File: src/rtl/core2ahb3lite_pipe.sv
// Pipelined core req/gnt/rvalid to AHB3-Lite master bridge: address phase of N+1 overlaps data phase of N.
// Optional define CORE2AHB_RESP_REG_EN registers rvalid_o/err_o/rdata_o (one extra cycle of response latency).
module core2ahb3lite_pipe #(
  parameter int          AHB_ADDR_WIDTH = 32,
  parameter int          AHB_DATA_WIDTH = 32,
  parameter bit          PIPELINED      = 1'b1,
  parameter logic [3:0]  HPROT_VALUE    = 4'b0011,
  localparam int         BE_WIDTH       = AHB_DATA_WIDTH / 8
) (
  input  logic                      clk_i,
  input  logic                      rst_ni,
  input  logic                      req_i,
  output logic                      gnt_o,
  output logic                      rvalid_o,
  output logic                      err_o,
  input  logic [AHB_ADDR_WIDTH-1:0] addr_i,
  input  logic                      we_i,
  input  logic [BE_WIDTH-1:0]       be_i,
  input  logic [AHB_DATA_WIDTH-1:0] wdata_i,
  output logic [AHB_DATA_WIDTH-1:0] rdata_o,
  output logic [AHB_ADDR_WIDTH-1:0] HADDR_o,
  output logic [AHB_DATA_WIDTH-1:0] HWDATA_o,
  input  logic [AHB_DATA_WIDTH-1:0] HRDATA_i,
  output logic                      HWRITE_o,
  output logic [2:0]                HSIZE_o,
  output logic [2:0]                HBURST_o,
  output logic [3:0]                HPROT_o,
  output logic [1:0]                HTRANS_o,
  output logic                      HMASTLOCK_o,
  input  logic                      HREADY_i,
  input  logic                      HRESP_i
);

  localparam int LOG2_BE = $clog2(BE_WIDTH);

  typedef enum logic [1:0] {
    HTRANS_IDLE   = 2'b00,
    HTRANS_NONSEQ = 2'b10
  } htrans_e;

  logic                      r_dp_valid;
  logic                      r_dp_we;
  logic [AHB_DATA_WIDTH-1:0] r_dp_wdata;

  logic                      w_block;
  logic                      w_gnt;
  logic                      w_rvalid;
  logic                      w_err;
  logic [AHB_DATA_WIDTH-1:0] w_rdata;
  logic [2:0]                w_size;
  logic [LOG2_BE-1:0]        w_low;
  logic                      w_unused_addr;

  assign w_unused_addr = ^addr_i[LOG2_BE-1:0];

  // An ERROR response always stalls new transfers; without pipelining a pending data phase does too.
  assign w_block = (r_dp_valid & HRESP_i) |
                   ((PIPELINED == 1'b0) & r_dp_valid & ~HREADY_i);
  assign w_gnt   = req_i & HREADY_i & ~w_block;

  // Size decode: find an aligned contiguous run of 2^k bytes; anything else falls back to full width.
  always_comb begin
    // NOTE: defaults first so every path assigns the outputs and no latch is inferred.
    w_size = 3'(LOG2_BE);
    w_low  = '0;
    for (int k = 0; k <= LOG2_BE; k++) begin
      for (int o = 0; o < BE_WIDTH; o += (1 << k)) begin
        if (be_i == BE_WIDTH'(((1 << (1 << k)) - 1) << o)) begin
          w_size = 3'(k);
          w_low  = LOG2_BE'(o);
        end
      end
    end
  end

  assign gnt_o       = w_gnt;
  assign HTRANS_o    = (req_i & ~w_block) ? HTRANS_NONSEQ : HTRANS_IDLE;
  assign HWRITE_o    = we_i;
  assign HADDR_o     = req_i ? {addr_i[AHB_ADDR_WIDTH-1:LOG2_BE], w_low} : '0;
  assign HSIZE_o     = req_i ? w_size : 3'b000;
  assign HBURST_o    = 3'b000;
  assign HPROT_o     = HPROT_VALUE;
  assign HMASTLOCK_o = 1'b0;
  assign HWDATA_o    = (r_dp_valid & r_dp_we) ? r_dp_wdata : '0;

  // A grant loads the data phase in the same edge that retires the previous one.
  always_ff @(posedge clk_i or negedge rst_ni) begin
    if (!rst_ni) begin
      // NOTE: sequential state uses non-blocking assignments so every register samples pre-edge values.
      r_dp_valid <= 1'b0;
      r_dp_we    <= 1'b0;
      r_dp_wdata <= '0;
    end else if (w_gnt) begin
      r_dp_valid <= 1'b1;
      r_dp_we    <= we_i;
      r_dp_wdata <= wdata_i;
    end else if (HREADY_i) begin
      r_dp_valid <= 1'b0;
    end
  end

  assign w_rvalid = r_dp_valid & HREADY_i;
  assign w_err    = w_rvalid & HRESP_i;
  assign w_rdata  = (w_rvalid & ~r_dp_we & ~HRESP_i) ? HRDATA_i : '0;

`ifdef CORE2AHB_RESP_REG_EN
  logic                      r_rvalid;
  logic                      r_err;
  logic [AHB_DATA_WIDTH-1:0] r_rdata;

  always_ff @(posedge clk_i or negedge rst_ni) begin
    if (!rst_ni) begin
      r_rvalid <= 1'b0;
      r_err    <= 1'b0;
      r_rdata  <= '0;
    end else begin
      r_rvalid <= w_rvalid;
      r_err    <= w_err;
      r_rdata  <= w_rdata;
    end
  end

  assign rvalid_o = r_rvalid;
  assign err_o    = r_err;
  assign rdata_o  = r_rdata;
`else
  assign rvalid_o = w_rvalid;
  assign err_o    = w_err;
  assign rdata_o  = w_rdata;
`endif

endmodule

File: config.mk
export PLATFORM = asap7
export DESIGN_NAME = core2ahb3lite_pipe
export DESIGN_NICKNAME = d
export VERILOG_FILES = /design/src/rtl/core2ahb3lite_pipe.sv
export SDC_FILE = /design/constraint.sdc
export NUM_CORES = 1
export LEC_CHECK = 0
export ABC_AREA = 1
export BUFFER_PORTS_ARGS = -buffer_cell BUFx3_ASAP7_75t_R
export CAP_MARGIN = 25
export CORE_UTILIZATION = 42
export CORNER = TC
export DETAILED_ROUTE_END_ITERATION = 10
export GPL_TIMING_DRIVEN = 0
export PLACE_DENSITY = 0.76
export SLEW_MARGIN = 5
export SYNTH_ARGS = -nofsm -noshare
export SYNTH_HDL_FRONTEND = slang
export SYNTH_SLANG_ARGS = --single-unit
File: constraint.sdc
# times in ps, capacitances in fF
create_clock -name clk_i -period 213 [get_ports clk_i]
set_input_delay 31.95 -clock clk_i [delete_from_list [all_inputs] [get_ports clk_i]]
set_output_delay 31.95 -clock clk_i [all_outputs]
set_load 1 [all_outputs]
Word level (Yosys, flattened, before mapping). Cells that the tools add are included.

Bits in registers: 34. Input bits: 106. Output and inout port bits: 113. Word-level logic and storage cells: 43.

Equal/unequal tests: 7. Muxes and demuxes: 20. Bitwise operators: 12. Reductions and logical operators: 1.

Operator list (count): 32-bit 2-to-1 mux (3); 2-bit 2-to-1 mux (10); 4-bit == test (second input constant) (3); 3-bit 2-to-1 mux (4); 1-bit AND (9); 4-bit by 2-bit == test with 1-bit output (second input constant) (2); 4-bit by 1-bit == test with 1-bit output (second input constant) (1); 4-bit by 3-bit == test with 1-bit output (second input constant) (1); 1-bit 2-to-1 mux (3); 1-bit NOT (3); 2-bit nonzero test (1).

Depth between registers and ports, before layout. Gate-level depths: netlist of the first run.

Depth after elaboration: 9. Gate-level depth with buffers: 6. Gate-level depth less buffers: 4.

Worst setup path before layout of the first run. Ideal clock, no wire load.

Path type: reg-to-output. Start: register r_dp_valid. End: output rdata_o[10]. Arrival: 180.6 ps. Required time: 181.0 ps. Slack: 0.4 ps. Stages on the path, launching flop included: 6. Buffers on the path: 1. Cells stage by stage: DFFASRHQNx1 -> INVx4 -> NAND2x2 -> NOR2x2 -> BUFx2 -> AND2x2.

Word-level cells in the longest chain between the ends: 4.

Ends and longest elaborated chain: from (decl) (RTL line 41) `logic r_dp_valid;`; from (signal assigned) (RTL line 90) `r_dp_valid <= 1'b0;`; from (signal assigned) (RTL line 94) `r_dp_valid <= 1'b1;`; from (signal assigned) (RTL line 98) `r_dp_valid <= 1'b0;`; 1-bit AND (RTL line 102) `assign w_rvalid = r_dp_valid & HREADY_i;`; 1-bit AND (2 in series) (RTL line 104) `assign w_rdata = (w_rvalid & ~r_dp_we & ~HRESP_i) ? HRDATA_i : '0;`; 32-bit 2-to-1 mux (RTL line 104); to (decl) (RTL line 20) `output logic [AHB_DATA_WIDTH-1:0] rdata_o,`.

Every way passes these cells.

Final worst setup path of the first run.
Start: register r_dp_valid. End: output rdata_o[3].

Same word-level chain as after synthesis.

==> impl_metrics.tcl, run 1 <==
set metrics [dict create \
    outcome "finished, violations left" \
    violations "setup timing" \
    grt_pass1_vias 3931 \
    grt_usage 0.103 \
    core_area_um2 107 \
    hold_class "in -> reg" \
    ys_async_sr_fraction 1.00 \
    die_h_um 12.5 \
    clkSinkCount 34 \
    critPathTopFamily "flip-flops" \
    start_util 0.434 \
    die_w_um 12.5 \
    max_stage_delay_ps 75 \
    tritoncts "done" \
    num_antenna_cells 0 \
    grt_start_max_net_pins 35 \
    fin_util 0.703 \
    grt_pass1_wl_um 2100 \
    power_density_mw_per_mm2 8880 \
    ys_warn_count 1 \
    worstPathMaxFanout 10 \
    grt_overflow_total 0 \
    netlist.area_leader.share 0.276 \
    buffer_ports.inserted 205 \
    reg2reg_slack_ps -53 \
    slew_violations 0 \
    vias_per_cell 5.55 \
    dp_hpwl_um 1050 \
    required_ps 181 \
    syn_inst 329 \
    finalHoldViolCount 0 \
    clk_pin_slew_ps 36 \
    avgSynthCellArea_um2 0.142 \
    nFillCells 584 \
    nets 744 \
    synthToLayoutAreaGrowth_pct 62.0 \
    finalSetupViolCount 101 \
    worst-path-buf-inv 3 \
    grt_setup_unrepaired "true" \
    clock_latency_ps 52 \
    critPathLaunchType "register" \
    finalCritPeriodShare 1.31 \
    p_leak_nw 71.7 \
    numCtsBuffers 5 \
    vias 3971 \
    synth_seq_cells 34 \
    rows 38 \
    synth_seq_area_share 0.276 \
    detail_route.wl_per_cell_um 1.84 \
    cp-end-kind "primary output" \
    yosys_most_used_dff "DFFASRHQNx1" \
    peakVddDrop_mv 3.62 \
    drc_errors 0 \
    netlist_area_um2 46.7 \
    h-tree-depth 2 \
    finalClockSkew_ps 3.42 \
    worst_slew_pin_slew_ps 120 \
    layout-drive-gt1-share 0.687 \
    clk_path_buf_depth 2 \
    fmax_mhz 3600 \
    cap_violations 0 \
    pre_cts_ws_ps -32.5 \
    drt-pass1-iter-count 3 \
    synthTopCellsByCount "AND2x2 (63), INVx1 (38), OAI21x1 (35)" \
    yosys.area.top_type "DFFASRHQNx1" \
    synth.distinct_cells 26 \
    cpMaxStageDelayCell "DFFASRHQNx1" \
    yosysMostFrequentCell "AND2x2" \
    relSlewSlack 0.624 \
    dieArea_um2 157 \
    setup_slack_ps -65.0 \
    cp.arrival_ps 246 \
    whs_ps 4.17 \
    gp_congestion 0.536 \
    cp_cell_sequence "INVx4 -> NAND2x2 -> NOR2x2 -> BUFx6f -> AND2x2 -> BUFx3" \
    drt_iter0_drc 51 \
    ant_nets 0 \
    path_class "reg -> out" \
    period_needed_ps 278 \
    io_pins 219 \
    synth_area_leaders "DFFASRHQNx1 (28%), NAND3x2 (18%), AND2x2 (12%)" \
    routed_wl_um 1320 \
    cts_root_buffer "BUFx2" \
]
path summary, 6_finish.rpt:
kind / endpoint / startpoint / depth (start not counted)
worst max-delay path: rdata_o[3] / r_dp_valid / 6
worst min-delay path: r_dp_wdata[29] / HREADY_i / 3
worst max register to register: r_dp_wdata[6] / r_dp_valid / 10
worst min register to register: r_dp_wdata[31] / r_dp_wdata[31] / 3
max in group asynchronous: r_dp_wdata[1] / rst_ni / 3
min in group asynchronous: r_dp_wdata[16] / rst_ni / 3
area by class of cell:
cell class / count / area (µm²) / share of cell area
timing repair buffer: 260 / 23.4 / 0.310
tap: 76 / 2.22 / 0.0293
inverter: 42 / 2.00 / 0.0264
sequential: 34 / 12.9 / 0.170
tie: 44 / 1.92 / 0.0255
clock buffer: 6 / 0.437 / 0.00579
clock inverter: 2 / 0.160 / 0.00212
multi-input combinational: 214 / 28.1 / 0.371
buffer: 37 / 4.52 / 0.0598
power by group:
group	internal, W	switching [W]	total [W]
Sequential	0.000189	0.00000951	0.000199
Clock	0.0000327	0.0000697	0.000102
Combinational	0.000188	0.000183	0.000370
Total	0.000410	0.000262	0.000671
cells by family (layout without fill, tap and decap cells):
| group | Yosys count | after routing | share of synthesized area |
|---|---|---|---|
| flip-flops | 34 | 34 | 0.276 |
| AND/OR/NAND/NOR | 173 | 173 | 0.496 |
| AO/OA/AOI/OAI | 40 | 40 | 0.0990 |
| XOR/XNOR | 1 | 1 | 0.00344 |
| other | 2 | 44 | 0.00187 |
| buffers and inverters | 79 | 347 | 0.123 |
worst min-delay path, stage by stage:
cell and delay, ps:
BUFx6f 19, NAND3x1 18, NAND2x1 8
layer usage:
layer  wire, µm  track usage
M7            0            0
M6            0            0
M5           71       0.0335
M4          137       0.0421
M3          624        0.205
M2          482        0.225
sequential cells by signal (all words and copies together), names as in the netlist:
signal      cells
r_dp_we         1
r_dp_valid      1
r_dp_wdata     32
stage by stage:
stage	instance area [µm²]	setup TNS (ps)	instances	power [W]
2_1_floorplan	48.5	0	371	0.000416
3_3_place_gp	68.7	-1278	652	0.000525
3_5_place_dp	68.7	-1384	652	0.000529
4_1_cts	75.2	-4648	711	0.000672
5_1_grt	75.6	-5690	715	0.000695
6_report	75.6	-4940	715	0.000671
cell usage in the layout (no fill, tap or decap):
cell type	count
INVx1	35
OA21x2	1
AND3x1	33
AO21x1	1
DFFASRHQNx1	34
NAND2x2	31
OAI21x1	35
AOI21x1	2
XOR2x2	1
INVx4	2
BUFx12f	10
TIEHIx1	36
NOR2x2	1
BUFx6f	14
BUFx3	218
OA211x2	1
BUFx4f	4
AND2x4	1
NAND2x1	7
BUFx2	57
TIELOx1	8
AND2x2	62
NOR2x1	5
NAND3x2	29
NAND3x1	4
INVx3	3
INVx2	4
timing repair:
item / in CTS / in global routing
setup buffers: 12 / 3
pin swaps: 3 / 1
cloned: 5 / 0
gates resized for setup: 49 / 2
endpoints found under the setup margin: 98 / 101
hold buffers: 34 / 1
endpoints found under the hold margin: 67 / 2
Note: power is estimated with default switching activity, not from simulation.
==> run 2, diff against run 1 <==
Settings changed: ABC_AREA 1 to unset, CORE_UTILIZATION 42 to 38.
==> impl_metrics.tcl, run 2 <==
set metrics [dict create \
    period_needed_ps 294 \
    h-tree-depth 2 \
    clock_latency_ps 51 \
    dieArea_um2 133 \
    required_ps 181 \
    tritoncts "done" \
    ys_async_sr_fraction 1.00 \
    finalInstanceArea_um2 59.7 \
    pre_cts_ws_ps -27.1 \
    synth_fa_ha_area_frac 0 \
    r2r-start "r_dp_valid" \
    cts_root_buffer "BUFx2" \
    synth_seq_area_share 0.375 \
    finalHoldViolCount 0 \
    hold-path-endpoint "r_dp_valid" \
    ys_warn_count 1 \
    netlist_area_um2 34.4 \
    core_area_um2 86.8 \
    syn_inst 285 \
    grt_pass1_vias 3562 \
    p_sw_w 0.000179 \
    worstHoldStart "HREADY_i" \
    io_pins 219 \
    worst-path-buf-inv 4 \
    dr_wl_m4_um 214 \
    cpMaxStageDelayCell "DFFASRHQNx1" \
    largest_reg_flops 32 \
    layout-drive-gt1-share 0.674 \
    p_sw_frac 0.311 \
    grt_setup_unrepaired "true" \
    top_usage_layer "M2" \
    fmax_mhz 3400 \
    synth.distinct_cells 21 \
    clk_path_buf_depth 2 \
    yosysMostFrequentCell "AND2x2" \
    grt_pass1_wl_um 1730 \
    finalSetupViolCount 102 \
    vias 3501 \
    cp.arrival_ps 262 \
    peakVddDrop_mv 3.88 \
    synth_compound_area_frac 0.214 \
    top_regs "r_dp_wdata: 32 flops, r_dp_valid: 1 flops, r_dp_we: 1 flops" \
    vias_per_cell 5.58 \
    synth-simple-area-share 0.272 \
    use_m4 0.0864 \
    p_leak_nw 61.8 \
    start_util 0.396 \
    critPathLaunchType "register" \
    cp-end-kind "primary output" \
    hold_class "in -> reg" \
    reg2reg_slack_ps -51 \
    synth_area_leaders "DFFASRHQNx1 (37%), AND2x2 (16%), OA211x2 (12%)" \
    synth_xor_area_frac 0.00933 \
    m3_usage 0.180 \
    synthTopCellsByCount "AND2x2 (64), INVx1 (35), NOR2x1 (35)" \
    drt_iter0_drc 66 \
    slew_violations 0 \
    relSlewSlack 0.676 \
    finalCritPeriodShare 1.38 \
    outcome "finished, violations left" \
    clkSinkCount 34 \
    worst_slew_pin_slew_ps 104 \
    gp_congestion 0.612 \
    yosys_most_used_dff "DFFASRHQNx1" \
    clk_pin_slew_ps 32 \
    synth_seq_cells 34 \
    violations "setup timing" \
    ant_nets 0 \
    pwr-share-seq 0.369 \
    p_int_w 0.000396 \
    grt_start_max_net_pins 35 \
    holdPathStages 3 \
    nets 665 \
    routed-wl-m3_um 475 \
    cp_cell_sequence "BUFx6f -> INVx3 -> AND4x2 -> BUFx6f -> AND2x2 -> BUFx3" \
    numCtsBuffers 5 \
    synthToLayoutAreaGrowth_pct 73.5 \
    buffer_ports.inserted 206 \
    yosys.area.top_type "DFFASRHQNx1" \
    max_stage_delay_ps 69 \
    wirelength_m2_um 350 \
    avgSynthCellArea_um2 0.121 \
    grt_usage 0.102 \
    netlist.area_leader.share 0.375 \
    layout_commonest_cell "BUFx3" \
    synth_comb_area_leader "simple AND/OR/NAND/NOR gates" \
    finalClockSkew_ps 4.85 \
    setup_slack_ps -81.3 \
    combPwrFrac 0.414 \
    r2r_end "r_dp_wdata[19]" \
    die_h_um 11.5 \
    largest_register "r_dp_wdata" \
    path_class "reg -> out" \
    power_density_mw_per_mm2 9630 \
    grt_overflow_total 0 \
    reg2regPathDepth 9 \
    place_area_um2 56.3 \
    routed_wl_um 1140 \
    drt-pass1-iter-count 4 \
    layout_common_cells "BUFx3 (216), AND2x2 (64), TIEHIx1 (36), NOR2x1 (35), INVx1 (35)" \
    critPathTopFamily "buffers and inverters" \
    cap_violations 0 \
    num_antenna_cells 0 \
    critPathMostFrequentCell "BUFx6f" \
    detail_route.wl_per_cell_um 1.81 \
    clockPowerShare 0.218 \
    die_w_um 11.5 \
    worstPathMaxFanout 10 \
    dp_hpwl_um 937 \
    rows 34 \
    use_m2 0.189 \
    drc_errors 0 \
]
-- run 2: changes by cell type after synthesis, sizes merged, moves of 29 or more --
cell and change:
OAI21 -33, NOR2 +29, NAND2 -38, OA211 +33, AND3 -29, NAND3 -33
AO21 +32
-- run 2: cell type report --
cell class | instances | area (µm²)
Buffer | 33 | 3.27
Clock buffer | 7 | 0.773
Fill cell | 527 | 27.1
Inverter | 36 | 1.60
Multi-Input combinational cell | 179 | 17.0
Sequential cell | 34 | 12.9
Tap cell | 68 | 1.98
Tie cell | 44 | 1.92
Timing Repair Buffer | 226 | 20.2
-- run 2: tightest hold or removal path, cell delays in order --
cell     delay (ps)
BUFx3            16
BUFx2            18
OAI21x1           8
-- run 2: how the worst max path moves through the flow --
stage / startpoint / end / cells past startpoint
after floorplan: r_dp_valid / rdata_o[10] / 5
after global placement: r_dp_valid / rdata_o[8] / 6
after detailed placement: r_dp_valid / rdata_o[8] / 6
after CTS: r_dp_valid / rdata_o[8] / 6
after global routing: r_dp_valid / rdata_o[8] / 6
final: r_dp_valid / rdata_o[8] / 6
-- run 2: power by group through the flow --
stage          combinational [W]  sequential (W)  clock, W
6_report                0.000238        0.000212  0.000125
5_1_grt                 0.000249        0.000214  0.000131
4_1_cts                 0.000231        0.000212  0.000126
3_5_place_dp            0.000216        0.000217         0
3_3_place_gp            0.000215        0.000217         0
2_1_floorplan           0.000118        0.000214         0
-- run 2: kinds of logic after synthesis --
family	count (synthesis)
DFF	34
and+or+nand+nor	106
other	2
xor gates and xnor gates	2
AOI/OAI and AO/OA	71
buffers and inverters	70
-- run 2: metrics by stage --
step	setup TNS [ps]	cells	power (W)	hold slack [ps]	utilization
after detailed placement	-1282	601	0.000433	49.6	0.649
after global placement	-1340	601	0.000431	49.3	0.649
after global routing	-6319	627	0.000594	2.47	0.688
after floorplan	-81.1	327	0.000332	10.8	-
final	-5479	627	0.000575	3.30	0.688
after CTS	-4964	620	0.000568	3.85	0.676
-- run 2: per-layer routing --
metal,share of wire,up-vias
M1,-,1396
M2,0.31,1681
M3,0.42,329
M4,0.19,95
M5,0.084,0
M6,0,0
M7,0,-
-- run 2: timing repair --
item | CTS | global route
setup buffers | 10 | 6
gates cloned | 1 | 2
resized for setup | 20 | 12
hold buffers | 2 | 0
endpoints found under the hold margin | 35 | 0
endpoints found under the setup margin | 69 | 102
pin swaps | 30 | 1
==> run 3, diff against run 2 <==
Settings changed: CORE_UTILIZATION 38 to 45, PLACE_DENSITY 0.76 to 0.84.
Clock period 213 ps to 340 ps, I/O delays scaled along.
==> impl_metrics.tcl, run 3 (synthesis results as in run 2) <==
set metrics [dict create \
    outcome "finished, final reports clean" \
    detail_route.wl_per_cell_um 1.73 \
    finalSetupViolCount 0 \
    layout-drive-gt1-share 0.664 \
    dieArea_um2 115 \
    h-tree-depth 2 \
    postCtsResizedCells 0 \
    startpoint "r_dp_valid" \
    path_class "reg -> out" \
    ant_nets 0 \
    ff_latch_area_um2 12.9 \
    grt_setup_unrepaired "false" \
    grt_start_max_net_pins 35 \
    slew_violations 0 \
    p_int_w 0.000238 \
    critPathLaunchType "register" \
    fin_tns_setup_ps 0 \
    crit_end "rdata_o[22]" \
    drc_errors 0 \
    period_needed_ps 322 \
    largest_reg_flops 32 \
    top_regs "r_dp_wdata: 32 flops, r_dp_valid: 1 flops, r_dp_we: 1 flops" \
    p_sw_frac 0.313 \
    clockPowerShare 0.228 \
    cts_setup_buffers 0 \
    vias 3432 \
    clock_latency_ps 50 \
    p_leak_nw 57.0 \
    num_antenna_cells 0 \
    combPwrFrac 0.389 \
    tritoncts "done" \
    dp_hpwl_um 911 \
    p_sw_w 0.000109 \
    buffer_ports.inserted 206 \
    peakVddDrop_mv 1.80 \
    whs_ps 6.24 \
    cts_root_buffer "BUFx2" \
    layout_common_cells "BUFx3 (210), AND2x2 (64), TIEHIx1 (36), NOR2x1 (35), INVx1 (35)" \
    numCtsBuffers 5 \
    core_area_um2 75.1 \
    r2r-start "r_dp_valid" \
    pwr-share-seq 0.384 \
    io_pins 219 \
    worst_slew_pin_slew_ps 104 \
    postCtsHoldBufs 0 \
    routed_wl_um 1050 \
    multi_input_area_um2 17.0 \
    reg2regPathDepth 4 \
    clk_path_buf_depth 2 \
    reg2reg_slack_ps 125 \
    grt_usage 0.111 \
    synthToLayoutAreaGrowth_pct 65.6 \
    rows 32 \
    layout_commonest_cell "BUFx3" \
    cp-end-kind "primary output" \
    worstPathMaxFanout 10 \
    start_util 0.458 \
    finalCritPeriodShare 0.948 \
    drt-pass1-iter-count 4 \
    grt_pass1_wl_um 1600 \
    vias_per_cell 5.67 \
    relSlewSlack 0.674 \
    nets 646 \
    finalHoldViolCount 0 \
    power_density_mw_per_mm2 6090 \
    cp.arrival_ps 271 \
    r2r_end "r_dp_wdata[7]" \
    grt_overflow_total 0 \
    die_h_um 10.7 \
    largest_register "r_dp_wdata" \
    finalClockSkew_ps 3.22 \
    drt_iter0_drc 34 \
    hold_class "in -> async" \
    nFillCells 459 \
    required_ps 289 \
    fmax_mhz 3100 \
    gp_congestion 0.631 \
    die_w_um 10.7 \
    grt_pass1_vias 3400 \
    clk_pin_slew_ps 32 \
    clkSinkCount 34 \
    cap_violations 0 \
]
[run 3: cell types whose count changed in the layout (fill, tap and decap cells not counted)]
cell	previous run	this run
BUFx6f	15	3
BUFx10	2	1
BUFx4f	3	0
BUFx8	0	1
BUFx12f	1	0
BUFx3	216	210
BUFx2	29	33
[run 3: through the flow]
stage          cells  power (W)   util  area, µm²  worst slack (ps)
2_1_floorplan    327   0.000208      -       36.2               103
3_3_place_gp     597   0.000269  0.747       56.1              73.9
3_5_place_dp     597   0.000270  0.747       56.1              74.7
4_1_cts          605   0.000347  0.758       56.9              17.4
5_1_grt          605   0.000358  0.758       56.9              8.24
6_report         605   0.000347  0.758       56.9              17.6
[run 3: critical path, stage by stage (launching register included)]
cell and delay (ps):
DFFASRHQNx1 64, BUFx3 32, INVx3 12, AND4x2 46, BUFx6f 26, AND2x2 21, BUFx3 17
[run 3: area by class of cell]
class	instances	share of cell area
inverters	36	0.0282
plain buffers	34	0.0484
multi-input cells	179	0.299
tie cells	44	0.0338
well taps	64	0.0328
repair buffers	206	0.317
flip-flops and latches	34	0.226
clock buffers	8	0.0143
[run 3: worst min-delay path by stage]
stage	startpoint	end	slack [ps]	cells after the start
3_5_place_dp	rst_ni	r_dp_wdata[6]	68	1
3_3_place_gp	HREADY_i	r_dp_valid	68	2
6_report	rst_ni	r_dp_wdata[0]	6	1
5_1_grt	rst_ni	r_dp_wdata[0]	5	1
4_1_cts	rst_ni	r_dp_wdata[6]	6	1
2_1_floorplan	rst_ni	r_dp_valid	30	0
[run 3: power groups by stage]
| stage | logic, W | clock network [W] | registers, W |
|---|---|---|---|
| finish | 0.000135 | 0.0000789 | 0.000133 |
| global route | 0.000141 | 0.0000827 | 0.000134 |
| global placement | 0.000133 | 0 | 0.000135 |
| detailed placement | 0.000135 | 0 | 0.000136 |
| floorplan | 0.0000738 | 0 | 0.000134 |
| CTS | 0.000135 | 0.0000788 | 0.000133 |
[run 3: routing by layer]
metal	track usage	up-vias	wire, µm
M1	-	1359	-
M2	0.197	1629	295
M3	0.201	341	444
M4	0.103	103	220
M5	0.0511	0	89
M6	0	0	0
M7	0	-	0
